`src/rtl/io_pwm_led.sv`:
```
// io_pwm_led: CH-channel memory-mapped PWM LED driver with shared prescaler, period-aligned duty shadows and load readback.
// Define IO_LED_BLINK_EN to add the BLINK register (per-channel mask + divider) and its period counter.
module io_pwm_led #(
  parameter int         CH       = 3,
  parameter int         PWM_W    = 8,
  parameter int         PRE_W    = 16,
  parameter logic [9:0] BASE_IDX = 10'h3F0
) (
  input  logic          clk,
  input  logic          rst_n,
  input  logic [3:0]    st_we_io,
  input  logic [9:0]    st_adr_io,
  input  logic [31:0]   st_data_io,
  input  logic          ld_re_io,
  input  logic [9:0]    ld_adr_io,
  output logic [31:0]   ld_data_io,
  output logic [CH-1:0] led
);

  logic [1:0]       ctrl;
  logic [PRE_W-1:0] prescale;
  logic [PRE_W-1:0] pre_cnt;
  logic [PWM_W-1:0] pwm_cnt;
  logic [PWM_W-1:0] duty_reg [CH];
  logic [PWM_W-1:0] shadow   [CH];
  logic [PWM_W-1:0] duty_nxt [CH];

  logic [9:0]       st_rel;
  logic [9:0]       ld_rel;
  logic             wr;
  logic             wr_ctrl;
  logic             wr_pre;
  logic [CH-1:0]    wr_duty;
  logic [31:0]      bm;
  logic [31:0]      rd_data;
  logic [1:0]       ctrl_nxt;
  logic [PRE_W-1:0] pre_nxt;
  logic             tick;
  logic             period_start;
  logic [CH-1:0]    led_nxt;
  logic             unused_bits;

  // Byte-lane bit mask: each field keeps its old bits where the lane is not enabled.
  assign bm       = {{8{st_we_io[3]}}, {8{st_we_io[2]}}, {8{st_we_io[1]}}, {8{st_we_io[0]}}};
  assign st_rel   = st_adr_io - BASE_IDX;
  assign ld_rel   = ld_adr_io - BASE_IDX;
  assign wr       = |st_we_io;
  assign wr_ctrl  = wr && (st_rel == 10'd0);
  assign wr_pre   = wr && (st_rel == 10'd1);
  assign ctrl_nxt = (ctrl & ~bm[1:0]) | (st_data_io[1:0] & bm[1:0]);
  assign pre_nxt  = (prescale & ~bm[PRE_W-1:0]) | (st_data_io[PRE_W-1:0] & bm[PRE_W-1:0]);

  assign tick         = (pre_cnt == prescale);
  assign period_start = tick && (pwm_cnt == {PWM_W{1'b1}});

  // Field bits above each register's width are simply never stored.
  assign unused_bits  = ^{st_data_io, bm};

  always_comb begin
    for (int i = 0; i < CH; i++) begin
      wr_duty[i]  = wr && (st_rel == 10'(2 + i));
      duty_nxt[i] = wr_duty[i]
                  ? ((duty_reg[i] & ~bm[PWM_W-1:0]) | (st_data_io[PWM_W-1:0] & bm[PWM_W-1:0]))
                  : duty_reg[i];
    end
  end

`ifdef IO_LED_BLINK_EN
  logic [CH-1:0] blink_mask;
  logic [CH-1:0] blink_mask_nxt;
  logic [3:0]    blink_div;
  logic [3:0]    blink_div_nxt;
  logic [15:0]   blink_cnt;
  logic          wr_blink;
  logic          blink_phase;

  assign wr_blink       = wr && (st_rel == 10'(2 + CH));
  assign blink_mask_nxt = (blink_mask & ~bm[CH-1:0]) | (st_data_io[CH-1:0] & bm[CH-1:0]);
  assign blink_div_nxt  = (blink_div & ~bm[11:8]) | (st_data_io[11:8] & bm[11:8]);
  assign blink_phase    = blink_cnt[blink_div];

  always_ff @(posedge clk) begin
    if (!rst_n) begin
      blink_mask <= '0;
      blink_div  <= '0;
      blink_cnt  <= '0;
    end else begin
      if (wr_blink) begin
        blink_mask <= blink_mask_nxt;
        blink_div  <= blink_div_nxt;
      end
      if (period_start) blink_cnt <= blink_cnt + 16'd1;
    end
  end
`endif

  always_comb begin
    for (int i = 0; i < CH; i++) begin
      led_nxt[i] = 1'b0;
      if (ctrl[0]) begin
        if (!ctrl[1]) led_nxt[i] = |duty_reg[i];
        else          led_nxt[i] = (&shadow[i]) || (pwm_cnt < shadow[i]);
      end
`ifdef IO_LED_BLINK_EN
      if (blink_mask[i] && blink_phase) led_nxt[i] = 1'b0;
`endif
    end
  end

  // Readback shows the programmed duty, not the shadow in use.
  always_comb begin
    rd_data = '0;
    if (ld_rel == 10'd0)      rd_data[1:0]       = ctrl;
    else if (ld_rel == 10'd1) rd_data[PRE_W-1:0] = prescale;
    for (int i = 0; i < CH; i++) begin
      if (ld_rel == 10'(2 + i)) rd_data[PWM_W-1:0] = duty_reg[i];
    end
`ifdef IO_LED_BLINK_EN
    if (ld_rel == 10'(2 + CH)) begin
      rd_data[CH-1:0] = blink_mask;
      rd_data[11:8]   = blink_div;
    end
`endif
  end

  always_ff @(posedge clk) begin
    if (!rst_n) begin
      ctrl       <= '0;
      prescale   <= '0;
      pre_cnt    <= '0;
      pwm_cnt    <= '0;
      led        <= '0;
      ld_data_io <= '0;
      for (int i = 0; i < CH; i++) begin
        duty_reg[i] <= '0;
        shadow[i]   <= '0;
      end
    end else begin
      if (wr_ctrl) ctrl     <= ctrl_nxt;
      if (wr_pre)  prescale <= pre_nxt;
      if (wr_pre || tick) pre_cnt <= '0;
      else                pre_cnt <= pre_cnt + PRE_W'(1);
      if (tick) pwm_cnt <= pwm_cnt + PWM_W'(1);
      for (int i = 0; i < CH; i++) begin
        duty_reg[i] <= duty_nxt[i];
        if (period_start) shadow[i] <= duty_nxt[i];
      end
      led <= led_nxt;
      if (ld_re_io) ld_data_io <= rd_data;
    end
  end

endmodule

```
`config.mk`:
```
export PLATFORM = ihp-sg13g2
export DESIGN_NAME = io_pwm_led
export DESIGN_NICKNAME = d
export VERILOG_FILES = /design/src/rtl/io_pwm_led.sv
export SDC_FILE = /design/constraint.sdc
export NUM_CORES = 1
export LEC_CHECK = 0
export BUFFER_PORTS_ARGS = -buffer_cell sg13g2_buf_4
export CAP_MARGIN = 20
export CORE_MARGIN = 20
export CORE_UTILIZATION = 32
export DETAILED_ROUTE_END_ITERATION = 10
export GPL_ROUTABILITY_DRIVEN = 1
export SLEW_MARGIN = 20
export SYNTH_ARGS = -nofsm -noshare
export SYNTH_HDL_FRONTEND = slang
export SYNTH_SLANG_ARGS = --single-unit
```
`constraint.sdc`:
```
create_clock -name clk -period 1.59 [get_ports clk]
set_input_delay 0.0795 -clock clk [delete_from_list [all_inputs] [get_ports clk]]
set_output_delay 0.0795 -clock clk [all_outputs]
set_load 0.02 [all_outputs]
```
# After elaboration in Yosys (flattened, before gate mapping)
# Memory sizes are Yosys's and may differ from the RTL's.
# Index checks and enable logic that the tools add are counted.
# word_totals
latch_bits,0
rom_bits,0
word_cells,92
output_inout_bits,35
reg_bits,61
memories,2
ramBits,48
input_bits,59
# memory_table
memory,depth,width,rd,rd_ports_with_merged_regs,wr,line,rtl
duty_reg,3,8,3,0,3,24,logic [PWM_W-1:0] duty_reg [CH];
shadow,3,8,3,0,3,25,logic [PWM_W-1:0] shadow [CH];
# op_classes
reduce_logical,21
bitwise,23
n_mux,23
n_lt_le_gt_ge,3
div,0
n_addsub,4
mul,0
eq_ne,10
shift,0
# ops
operator,n
8-bit 2-to-1 mux,12
"10-bit by 2-bit == test with 1-bit output, second input constant",4
16-bit bitwise AND,2
8-bit bitwise AND,4
8-bit less-than comparator,3
8-bit OR,3
8-bit AND reduction,3
8-bit OR reduction,3
"10-bit by 1-bit == test with 1-bit output, second input constant",2
"10-bit by 3-bit == test with 1-bit output, second input constant",2
10-bit logical NOT,2
"10-bit subtractor, second input constant",2
"16-bit by 1-bit adder with 16-bit output, second input constant",1
16-bit == test,1
16-bit 2-to-1 mux,1
16-bit NOT,1
16-bit OR,1
14-bit 2-to-1 mux,1
"8-bit by 1-bit adder with 8-bit output, second input constant",1
"8-bit == test, second input constant",1
1-bit 2-to-1 mux,8
8-bit NOT,1
1-bit logical AND,6
1-bit OR,6
9 further kinds,13

# Depth between registers and ports, before layout
# Gate-level depths: netlist (run 1).
# logic_depth
word_depth,7
ltp_mapped,10
ltp_nobuf,6

# Worst setup path after synthesis (run 1)
# OpenSTA, ideal clock, no wires.
# synth_timing
path_kind,register to register
startpoint,register pre_cnt[4]
endpoint,memory shadow[0][4]
path_buffers,5
arrival_time_ns,1.203
synth_period_minus_slack_ns,1.331
path_stages_with_launch,11
path_slack_ns,0.259
required_ns,1.462
setup_ns,0.128
cell_sequence,dfrbpq_1 > buf_8 > xnor2_1 > nand4_1 > nor4_2 > buf_8 > nand4_1 > buf_4 > buf_16 > buf_16 > o21ai_1
# synth_lines
item,line,rtl
start: declaration,22,logic [PRE_W-1:0] pre_cnt;
start signal: assignment,142,else pre_cnt <= pre_cnt + PRE_W'(1);
end: declaration,25,

==> flow_results.org, run 1 <==
** Floorplanning
- Area of the core region :: 0.0323 mm2
- Number of placement rows :: 47
- 94 I/O pins were placed.
- Number of tapcells :: 0
- Die height :: 222 um
- Effective utilization at floorplan :: 0.329
- Die width :: 222 um
- Die outline area :: 0.0494 mm2

** Timing
- On the final layout, the worst clock skew is 0.0168 ns.
- Shortest clock period the worst path allows after layout :: 1.44 ns
- Dividing the final minimum period by the clock period gives 0.908.
- Max-slew headroom at the worst pin :: 0.755
- Static timing analysis puts the maximum clock frequency at 692 MHz.
- Final Max Tran Viols :: 0
- Hold slack :: 0.0400 ns
- Setup-failing EPs final :: 0
- After routing, the total negative slack on setup checks comes to 0 ns.
- For the pin with the worst max-slew slack, the measured transition is 0.616 ns.
- The max-fanout violation count was 1.
- The number of hold violations in the final report was 0.

** Global routing
- GR Util All Layers :: 0.0566
- Vias in the first global route :: 4586
- Largest net degree at the start of global routing :: 17
- Initial antenna violation count :: 0
- For this run the aggregate overflow at the end of global routing stands at 0.
- First-pass GRT wire length :: 31200 um

** Logic synthesis
- Share of the synthesized area in the top cell type :: 0.502
- Distinct cell type count after synthesis :: 32
- Cell types with the largest area share after synthesis :: dfrbpq_1 (50%), mux2_1 (8.7%), o21ai_1 (3.9%)
- Synthesis handed over a netlist of 617 instances.
- Synth Cell Area :: 0.0106 mm2
- Sequential fraction of the synthesis area :: 0.502
- The Yosys step of the flow raised 2 warnings.
- A synthesized cell averages 17.2 um2.
- Top FF cell, synth :: dfrbpq_1
- The synthesized design contains 109 register bits.
- Summed over all instances, the cell type with the most area after synthesis is dfrbpq_1.

** Placement
- HPWL after detailed placement :: 16900 um
- Input and output buffers added on the ports amount to 61.
- Summing all placed instances gives a cell area of 0.0122 mm2.
- Routability-driven placement finished with a final weighted congestion of 0.507.
- Placed Cells incl. Taps :: 798

** Clock tree
- For this design, the sink count on the clock tree is 109.
- The H-tree was split into 4 levels.
- The tree is rooted in a buf_8.
- Clock Tree Buf Depth :: 2
- Number of CTS-inserted buffers :: 17
- TritonCTS built the clock tree.
- Clock-pin slew was measured on the worst setup and hold paths at 0.03 ns.
- Worst-skew pair later-pin latency :: 0.31 ns

** Power
- The worst-case IR drop observed on VDD is 16900 uV.
- Cell Pwr Density :: 480 mW/mm2
- In this run the static leakage power is 1270 nW.

** Finish
- In the final layout, the multi-input gates occupy 0.00441 mm2.
- Area of all placed cells without fillers :: 0.0131 mm2
- Non-filler cells in the finished layout :: 824
- Sequential cell area :: 0.00534 mm2
- From synthesis to final layout, the design area changed by 22.9%.
- Once layout is complete, the utilization of the core stands at 0.404.
- The repair_antennas step left the layout with diodes totalling 0.
- Filler cell count :: 2012
- Fraction of layout instances using a drive strength above 1 :: 0.112
- At the end of the flow, the number of nets in the layout was 882.

** Worst setup path
- Among all stages on the critical path, the largest delay is contributed by dfrbpq_1.
- Among the stages of the critical path, the cell type that occurs most often is nand4_1.
- Total buffers and inverters traversed by the critical path :: 3
- Arrival time of the worst setup path :: 1.63 ns
- Crit-path cells :: xnor2_1 -> nand4_1 -> nor4_2 -> buf_2 -> nand4_1 -> buf_4 -> buf_1 -> nand3_1 -> o21ai_1
- The worst setup path is captured at a register.
- Maximum fanout encountered on the critical timing path :: 8
- For the worst setup path, the data required time is 1.77 ns.
- Critical path's top delay family :: simple AND/OR/NAND/NOR gates
- The largest single stage delay on the critical path is 0.22 ns.
- Critical Path Start Type :: register
- Type of the setup path with the least slack :: register to register

** Routing
- Via total after detailed routing :: 4414
- Antenna-violating nets left :: 0
- Total detailed-routing wirelength :: 20900 um
- After detailed routing, the average wire length per cell comes to 25.3 um.
- In the routed layout, each cell is associated on average with a via count of 5.36.
- Initial DRC Count :: 144
- Remaining design rule violation count :: 0
- The first detailed-routing pass ran for 4 iterations.

** Min path
- Classification of the worst-slack hold path :: primary input to register

** Run status
- The final reports fail on fanout limit.
- Result of the run :: complete, but fails checks

** Run
- Max-capacitance violation count :: 0
## tightest hold or removal path: stages
cell,delay (ns)
buf_4,0.06
mux2_1,0.11
and2_1,0.07
## where the power goes
group / internal, mW / total [mW] / switching [mW]
clock: 1.51 / 2.29 / 0.773
sequential: 3.73 / 3.74 / 0.00689
combinational: 0.107 / 0.247 / 0.140
total: 5.35 / 6.27 / 0.920
## worst paths after layout
check | start | cells after the start | endpoint | slack [ns]
max | pre_cnt[13]$_SDFF_PP0_ | 9 | shadow[0][21]$_SDFFCE_PN0P_ | 0.15
min | st_data_io[13] | 3 | prescale[13]$_SDFFE_PN0P_ | 0.04
max reg2reg | pre_cnt[13]$_SDFF_PP0_ | 9 | shadow[0][21]$_SDFFCE_PN0P_ | 0.15
min reg2reg | shadow[0][22]$_SDFFCE_PN0P_ | 2 | shadow[0][22]$_SDFFCE_PN0P_ | 0.30
## Yosys cell counts, drive strengths merged (16+ instances only)
master,instances
dfrbpq,109
buf,58
mux2,51
o21ai,46
inv,44
nand2,44
nand3,41
and2,37
nor2,32
xnor2,27
a22oi,22
nor2b,17
nand4,16
## layout make-up
class / count / area share
multi-input combinational: 404 / 0.337
tie: 125 / 0.0695
sequential: 109 / 0.409
timing repair buffer: 122 / 0.107
clock buffer: 17 / 0.0574
clock inverter: 3 / 0.00125
inverter: 44 / 0.0183
## per-stage QoR
step	setup WS, ns	total power [mW]
after CTS	0.0605	6.31
after global placement	0.0612	4.00
after detailed placement	0.0158	4.01
final	0.146	6.27
after floorplan	0.259	3.90
after global routing	-0.0229	6.44
## layout by cell type, fill, tap and decap left out
| cell | n |
|---|---|
| xor2_1 | 11 |
| a22oi_1 | 22 |
| nand2_1 | 44 |
| o21ai_1 | 46 |
| nor4_1 | 4 |
| or4_1 | 1 |
| and3_1 | 5 |
| a21oi_1 | 13 |
| tielo | 16 |
| and2_1 | 37 |
| nand3b_1 | 2 |
| a221oi_1 | 10 |
| and4_1 | 2 |
| nor3_1 | 6 |
| buf_4 | 63 |
| a21o_1 | 1 |
| nor3_2 | 1 |
| nand2b_1 | 13 |
| nor4_2 | 2 |
| buf_1 | 46 |
| nor2_1 | 32 |
| buf_8 | 1 |
| nor2b_1 | 17 |
| inv_1 | 47 |
| nand3_1 | 41 |
| tiehi | 109 |
| buf_16 | 16 |
| dfrbpq_2 | 1 |
| dfrbpq_1 | 108 |
| dlygate4sd3_1 | 5 |
| mux2_1 | 51 |
| xnor2_1 | 27 |
| buf_2 | 8 |
| nand4_1 | 16 |
## per-layer routing
layer	routed length, um	vias to the layer above	share of wire	global-route usage
Metal4	483	2	0.023	0
Metal5	14	-	0.00067	0
Metal3	9060	53	0.43	0.0923
Metal2	11300	1901	0.54	0.139
Metal1	-	2458	-	-
## cells by family after synthesis
| kind of cell | count (synthesis) | share of synthesized area |
|---|---|---|
| multiplexers | 51 | 0.0870 |
| other | 2 | 0.00137 |
| flip-flops | 109 | 0.502 |
| buffers and inverters | 102 | 0.0821 |
| AO/OA/AOI/OAI | 92 | 0.0876 |
| AND/OR/NAND/NOR | 223 | 0.188 |
| XOR/XNOR | 38 | 0.0519 |
## timing repair
| item | CTS | global route |
|---|---|---|
| endpoints found under the hold margin | 3 | 4 |
| setup endpoints to repair | 0 | 39 |
| gates resized for setup | 0 | 5 |
| hold buffers | 1 | 4 |
| setup buffers | 0 | 1 |
(Power assumes the default switching activity.)
==> run 2, diff against run 1 <==
--- a/config.mk
+++ b/config.mk
@@ -11,6 +11,7 @@
 export CORE_UTILIZATION = 32
 export DETAILED_ROUTE_END_ITERATION = 10
 export GPL_ROUTABILITY_DRIVEN = 1
+export RECOVER_POWER = 50
 export SLEW_MARGIN = 20
 export SYNTH_ARGS = -nofsm -noshare
 export SYNTH_HDL_FRONTEND = slang
==> constraint.sdc (replaced) <==
create_clock -name clk -period 1.59 [get_ports clk]
set_input_delay 0.318 -clock clk [delete_from_list [all_inputs] [get_ports clk]]
set_output_delay 0.318 -clock clk [all_outputs]
set_load 0.02 [all_outputs]
==> flow_results.org, run 2 (synthesized netlist as in run 1, its figures left out) <==
** Run
- The total of max-cap violations was 0 (unchanged).

** Clock tree
- Number of CTS-inserted buffers :: 17 (unchanged)
- Clock-pin transition on the worst setup and hold timing paths :: 0.03 ns (about the same)
- Clock Tree Buf Depth :: 2 (unchanged)
- The clock tree from TritonCTS is built (unchanged).
- The number of H-tree levels was 4 (unchanged).
- The clock root buffer master was buf_8 (unchanged).
- Number of sinks handled by clock tree synthesis :: 109 (unchanged)
- Worst-skew pair later-pin latency :: 0.31 ns (about the same)
- The number of hold-repair buffers added at the cts stage came to 0 (was 1).

** Worst setup path
- Maximum fanout encountered on the critical timing path :: 8 (unchanged)
- The sort of element at the end of the critical path is a register (unchanged).
- Reg2Reg Launch Point :: pre_cnt[3]$_SDFF_PP0_ (was pre_cnt[13]$_SDFF_PP0_)
- Critical Path Start Type :: primary input (was register)
- Required time of the critical path :: 1.76 ns (was 1.77 ns)
- Arrival time of the worst setup path :: 1.62 ns (was 1.63 ns)
- The beginning of the critical path is st_we_io[0] (was pre_cnt[13]$_SDFF_PP0_).
- Type of the setup path with the least slack :: primary input to register (was register to register)

** Global routing
- The fraction of Metal4 tracks used by global routing was 0.000809 (was 0).
- The layer carrying the most global-route usage is Metal2 (unchanged).
- GRT overflow :: 0 (unchanged)
- The total routing resource utilization after global routing was 0.0573 (was 0.0566).
- The global-route wire length before repair came to 31500 um (was 31200 um).
- The pin count of the biggest net entering global routing was 17 (unchanged).
- The number of global-route vias before repair is 4576 (was 4586).
- The global-route Metal3 utilization came to 0.0920 (was 0.0923).
- Initial antenna violation count :: 0 (unchanged)
- Metal2 Use GR :: 0.142 (was 0.139)

** Timing
- Worst setup margin :: 0.144 ns (was 0.146 ns)
- Maximum frequency from static timing analysis :: 692 MHz (about the same)
- Actual slew at the worst max-slew pin :: 0.397 ns (was 0.616 ns)
- Shortest clock period the worst path allows after layout :: 1.45 ns (was 1.44 ns)
- The max-fanout violation count was 1 (unchanged).
- The final worst-path cycle share is 0.909 (was 0.908).
- The number of hold violations in the final report is 0 (unchanged).
- Hold slack :: 0.265 ns (was 0.0400 ns)
- Clock Skew :: 0.00739 ns (was 0.0168 ns)
- Final Max Tran Viols :: 0 (unchanged)
- The number of failing setup endpoints in the final timing report was 0 (unchanged).
- RSZ-0062 raised after global routing :: no
- The accumulated negative setup slack came to 0 ns (unchanged).
- Max-slew headroom at the worst pin :: 0.842 (was 0.755)

** Placement
- The post-placement worst setup slack is 0.0335 ns (was 0.0158 ns).
- The detailed placement HPWL is 16800 um (was 16900 um).
- Placed Cells incl. Taps :: 799 (was 798)
- The placed standard-cell area came to 0.0123 mm2 (was 0.0122 mm2).
- Routability cong. :: 0.505 (was 0.507)
- The number of input and output port buffers inserted was 61 (unchanged).

** Power
- Maximum vdd ir drop :: 12200 uV (was 16900 uV)
- The total power per unit cell area is 487 mW/mm2 (was 480 mW/mm2).
- Leak :: 1280 nW (was 1270 nW)
- The overall power consumption was 6.26 mW (was 6.27 mW).

** Floorplanning
- Die height :: 222 um (unchanged)
- Number of placement rows :: 47 (unchanged)
- Die width :: 222 um (unchanged)
- The starting utilization of the core area is 0.329 (unchanged).
- The area of the die was 0.0494 mm2 (unchanged).
- Number of tapcells :: 0 (unchanged)
- The number of primary I/O pins came to 94 (unchanged).
- The area of the placeable core was 0.0323 mm2 (unchanged).

** Min path
- The worst hold path class is primary input to register (unchanged).
- Start point of the worst min-delay path :: ld_re_io (was st_data_io[13])

** Finish
- The design area was 0.0129 mm2 (was 0.0131 mm2).
- The net count of the finished layout was 879 (was 882).
- The core utilization of the finished layout was 0.398 (was 0.404).
- The area growth from synthesis to layout came to 21.0% (was 22.9%).
- The number of antenna cells inserted is 0 (unchanged).
- The non-filler instance count after layout is 821 (was 824).
- The count of fill cells added during filler insertion was 2012 (unchanged).
- Leading cell types in the layout, fill and taps excluded :: dfrbpq_1 (109), tiehi (109), buf_1 (63) (was tiehi (109), dfrbpq_1 (108), buf_4 (63))
- Fraction of layout instances using a drive strength above 1 :: 0.0889 (was 0.112)

** Routing
- Remaining design rule violation count :: 0 (unchanged)
- The final routed wire length divided by cell count came to 25.2 um (was 25.3 um).
- Initial DRC Count :: 138 (was 144)
- The vias per cell came to 5.24 (was 5.36).
- Antenna-violating nets left :: 0 (unchanged)
- The wire length reported by the detailed router is 20700 um (was 20900 um).
- Via total after detailed routing :: 4301 (was 4414)
- DR pass1 iterations :: 4 (unchanged)

** Run status
- Result of the run: complete, but fails checks (unchanged).
- Violations in the final reports: fanout limit (unchanged).
-- run 2: cell types whose count changed in the layout (fill, tap and decap cells not counted) --
cell,before,now
buf_1,46,63
nor3_1,6,7
dfrbpq_1,108,109
nor4_2,2,1
buf_4,63,41
nor3_2,1,0
nor4_1,4,5
dfrbpq_2,1,0
buf_8,1,3
dlygate4sd2_1,0,1
buf_2,8,12
dlygate4sd3_1,5,0
-- run 2: layer usage --
layer | share of wire | up-vias | routed length, um
Metal1 | - | 2443 | -
Metal2 | 0.55 | 1820 | 11500
Metal3 | 0.43 | 38 | 8970
Metal4 | 0.012 | 0 | 239
Metal5 | 0 | - | 0
-- run 2: layout make-up --
type	instances	area, um2	share of cell area
Inverter	44	240	0.0186
Tie cell	125	907	0.0705
Clock inverter	3	16.3	0.00127
Multi-Input combinational cell	404	4390	0.341
Sequential cell	109	5340	0.415
Clock buffer	17	749	0.0583
Timing Repair Buffer	119	1220	0.0951
-- run 2: final timing paths --
path              cells past startpoint  slack (ns)                           to
hold / removal                        4        0.26   ld_data_io[2]$_SDFFE_PN0P_
hold reg to reg                       2        0.30  shadow[0][22]$_SDFFCE_PN0P_
setup reg to reg                      9        0.15  shadow[0][18]$_SDFFCE_PN0P_
setup / recovery                      9        0.14   shadow[0][9]$_SDFFCE_PN0P_
-- run 2: worst max-delay path, stage by stage --
cell and delay, ns:
buf_4 0.08, nor4_1 0.05, buf_1 0.08, nor4_1 0.32
nand4_1 0.18, buf_1 0.22, mux2_1 0.18, nand2_1 0.08
o21ai_1 0.11
-- run 2: timing repair --
| item | 4_1_cts | 5_1_grt |
|---|---|---|
| endpoints found under the hold margin | 0 | 0 |
| gates resized for setup | 0 | 2 |
| setup buffers | 0 | 2 |
| setup endpoints to repair | 0 | 26 |
-- run 2: report_power, final --
part | internal (mW) | total, mW | switching [mW]
Sequential | 3.73 | 3.74 | 0.00567
Clock | 1.51 | 2.30 | 0.783
Combinational | 0.0946 | 0.230 | 0.136
==> run 3, diff against run 2 <==
--- a/config.mk
+++ b/config.mk
@@ -5,6 +5,7 @@
 export SDC_FILE = /design/constraint.sdc
 export NUM_CORES = 1
 export LEC_CHECK = 0
+export ABC_AREA = 1
 export BUFFER_PORTS_ARGS = -buffer_cell sg13g2_buf_4
 export CAP_MARGIN = 20
 export CORE_MARGIN = 20
==> flow_results.org, run 3 <==
** Finish
- Layout Nets :: 983 (was 879)
- Area delta synth->final :: 26.0% (was 21.0%)
- Fraction of layout instances using a drive strength above 1 :: 0.0908 (was 0.0889)
- Filler cell count :: 1982 (was 2012)
- Leading cell types in the layout, fill and taps excluded: dfrbpq_1 (109), tiehi (109), inv_1 (100) (was dfrbpq_1 (109), tiehi (109), buf_1 (63)).
- Total inserted antenna cells :: 0 (unchanged)
- Non-filler cells in the finished layout :: 925 (was 821)

** Clock tree
- The clock root buffer master was buf_8 (unchanged).
- The clock slew at the register clock pins of the worst setup and hold paths came to 0.03 ns (about the same).
- The number of H-tree levels came to 4 (unchanged).
- Number of sinks handled by clock tree synthesis :: 109 (unchanged)
- The clock tree from TritonCTS was built (unchanged).
- Cts hold-fix bufs :: 0 (unchanged)
- Worst-skew pair later-pin latency :: 0.30 ns (was 0.31 ns)
- Clock Tree Buf Depth :: 2 (unchanged)
- Number of CTS-inserted buffers :: 17 (unchanged)

** Logic synthesis
- The cell count after synthesis came to 694 (was 617).
- The area share of the largest cell type after synthesis was 0.522 (was 0.502).
- Distinct cell type count after synthesis :: 28 (was 32)
- Most common library cells after synthesis: dfrbpq_1 (109), inv_1 (99), nand2_1 (97) (was dfrbpq_1 (109), mux2_1 (51), o21ai_1 (46)).
- The mean area per synthesized cell is 14.7 um2 (was 17.2 um2).
- Library cell with the highest instance count after synthesis :: dfrbpq_1 (unchanged)
- Synth Cell Area :: 0.0102 mm2 (was 0.0106 mm2)
- The most common flop cell mapped by yosys is dfrbpq_1 (unchanged).
- Yosys top cell by area :: dfrbpq_1 (unchanged)
- Sequential fraction of the synthesis area :: 0.522 (was 0.502)
- Flip-flop and latch count after synthesis :: 109 (unchanged)
- Yosys warning count :: 2 (unchanged)
- Cell types with the largest area share after synthesis: dfrbpq_1 (52%), o21ai_1 (7.5%), nand2_1 (6.9%) (was dfrbpq_1 (50%), mux2_1 (8.7%), o21ai_1 (3.9%)).

** Placement
- HPWL after detailed placement :: 17800 um (was 16800 um)
- The final weighted congestion of routability-driven global placement was 0.496 (was 0.505).
- Placed Cells incl. Taps :: 903 (was 799)
- The number of input and output port buffers inserted was 61 (unchanged).

** Timing
- Final total negative setup slack :: 0 ns (unchanged)
- The number of hold violations in the final report came to 0 (unchanged).
- The maximum frequency from static timing analysis came to 691 MHz (was 692 MHz).
- Max-fanout violation count :: 1 (unchanged)
- Max-slew headroom at the worst pin :: 0.877 (was 0.842)
- The minimum clock period was 1.45 ns (about the same).
- Actual slew at the worst max-slew pin :: 0.309 ns (was 0.397 ns)
- Ratio of final minimum period to clock period :: 0.911 (was 0.909)
- Final Max Tran Viols :: 0 (unchanged)
- The setup clock skew after layout was 0.00568 ns (was 0.00739 ns).
- RSZ-0062 raised after global routing :: no (unchanged)
- Setup-failing EPs final :: 0 (unchanged)

** Global routing
- GRT overflow :: 0 (unchanged)
- Initial antenna violation count :: 0 (unchanged)
- First-pass GRT wire length :: 33200 um (was 31500 um)
- The total routing resource utilization after global routing came to 0.0618 (was 0.0573).
- Largest net degree at the start of global routing :: 17 (unchanged)
- Vias in the first global route :: 4924 (was 4576)

** Run status
- Result of the run :: complete, but fails checks (unchanged)
- Violations in the final reports: fanout limit (unchanged).

** Worst setup path
- The highest net fanout along the worst path was 4 (was 8).
- The critical register-to-register path endpoint is pre_cnt[15]$_SDFF_PP0_ (was shadow[0][18]$_SDFFCE_PN0P_).
- Reg2Reg Launch Point :: pre_cnt[0]$_SDFF_PP0_ (was pre_cnt[3]$_SDFF_PP0_)
- The startpoint kind of the worst setup timing path is a register (was primary input).
- The sort of element at the end of the critical path is a register (unchanged).
- Worst reg-to-reg path cell count :: 9 (unchanged)
- Type of the setup path with the least slack :: register to register (was primary input to register)
- Required time of the critical path :: 1.77 ns (was 1.76 ns)
- Arrival time of the worst setup path :: 1.63 ns (was 1.62 ns)
- The slack of the worst reg-to-reg path is 0.14 ns (was 0.15 ns).

** Floorplanning
- The well tap count came to 0 (unchanged).
- The number of primary I/O pins was 94 (unchanged).
- The y dimension of the die was 219 um (was 222 um).
- The floorplan die width came to 219 um (was 222 um).
- The total number of placement rows came to 46 (was 47).
- Area of the core region :: 0.0310 mm2 (was 0.0323 mm2)
- The area of the die came to 0.0479 mm2 (was 0.0494 mm2).
- The starting utilization of the core area came to 0.329 (about the same).

** Routing
- The post-detailed-route DRC marker count is 0 (unchanged).
- The vias per cell was 5.36 (was 5.24).
- Via total after detailed routing :: 4956 (was 4301)
- The final routed wire length divided by cell count was 23.4 um (was 25.2 um).
- DR pass1 iterations :: 4 (unchanged)
- The violation count after the first detailed-routing iteration is 226 (was 138).
- Antenna-violating nets left :: 0 (unchanged)
- The wire length reported by the detailed router came to 21700 um (was 20700 um).

** Min path
- The hold path startpoint is ld_re_io (unchanged).
- Cell depth of the worst min-delay path :: 2 (was 4)
- The end point of the most critical hold path was ld_data_io[15]$_SDFFE_PN0P_ (was ld_data_io[2]$_SDFFE_PN0P_).
- Classification of the worst-slack hold path :: primary input to register (unchanged)

** Power
- Leak :: 1180 nW (was 1280 nW)
- Maximum vdd ir drop :: 11200 uV (was 12200 uV)
- The total power per unit cell area is 488 mW/mm2 (was 487 mW/mm2).

** Run
- The total of max-cap violations is 0 (unchanged).
==> run 3: cell types whose count changed after synthesis, sizes merged, moves of 31 or more <==
cell   previous run  this run
a21oi            13        46
and2             37         4
inv              44       100
mux2             51         0
nand2            44       101
nor2             32        63
o21ai            46        84
==> run 3: logic make-up (layout without fill, tap and decap cells) <==
kind of cell              count (synthesis)  count (layout)  synth area share
and+or+nand+nor                         271             271             0.226
AOI/OAI and AO/OA                       159             159             0.149
buffers and inverters                   140             248            0.0827
DFF                                     109             109             0.522
xor gates and xnor gates                 13              13            0.0185
other                                     2             125           0.00142
==> run 3: worst max-delay path by stage <==
stage                                          from  slack (ns)                          end
after CTS                 prescale[10]$_SDFFE_PN0P_        0.05        pre_cnt[5]$_SDFF_PP0_
after global routing                   st_adr_io[4]       0.005  shadow[0][22]$_SDFFCE_PN0P_
after floorplan                        st_adr_io[4]        0.20   shadow[0][0]$_SDFFCE_PN0P_
final                         pre_cnt[0]$_SDFF_PP0_        0.14       pre_cnt[15]$_SDFF_PP0_
after global placement                 st_adr_io[4]       0.001  shadow[0][18]$_SDFFCE_PN0P_
after detailed placement               st_adr_io[4]       0.003  shadow[0][10]$_SDFFCE_PN0P_
==> run 3: per-stage QoR <==
stage,worst slack (ns),area (um2),total power [mW],hold slack [ns],utilization
detailed placement,0.00286,12300,4.05,0.298,0.396
global placement,0.00148,12300,4.05,0.297,0.396
finish,0.142,12900,6.29,0.203,0.415
global route,0.00504,12900,6.46,0.184,0.415
floorplan,0.199,11100,3.92,0.276,-
CTS,0.0546,13000,6.34,0.178,0.420
==> run 3: worst max-delay path, cell delays in order (launching register included) <==
cell,delay (ns)
dfrbpq_1,0.21
nand2_2,0.08
nor3_2,0.13
nand4_1,0.18
nor3_2,0.12
nand4_1,0.20
nor3_2,0.18
nand2_2,0.09
nand2_2,0.04
nor2b_2,0.09
==> run 3: report_power, final <==
part / switching [mW] / internal (mW)
Sequential: 0.0107 / 3.74
Clock: 0.768 / 1.51
Combinational: 0.165 / 0.0896
==> run 3: what timing repair did <==
item	CTS	global route
setup buffers	0	2
resized for setup	0	6
setup endpoints to repair	0	23
hold endpoints to repair	0	0
==> run 3: cell type report <==
| class | instances | area, um2 | area share |
|---|---|---|---|
| inverter | 100 | 550 | 0.0426 |
| sequential | 109 | 5340 | 0.414 |
| clock buffer | 17 | 749 | 0.0581 |
| multi-input combinational | 443 | 4040 | 0.313 |
| clock inverter | 3 | 16.3 | 0.00127 |
| tie | 125 | 907 | 0.0704 |
| timing repair buffer | 128 | 1290 | 0.100 |
==> run 3: layer usage <==
layer | global-route usage | vias up | wire, um
Metal4 | 0 | 2 | 536
Metal1 | - | 2724 | -
Metal2 | 0.156 | 2133 | 11500
Metal5 | 0 | - | 10
Metal3 | 0.0980 | 97 | 9600
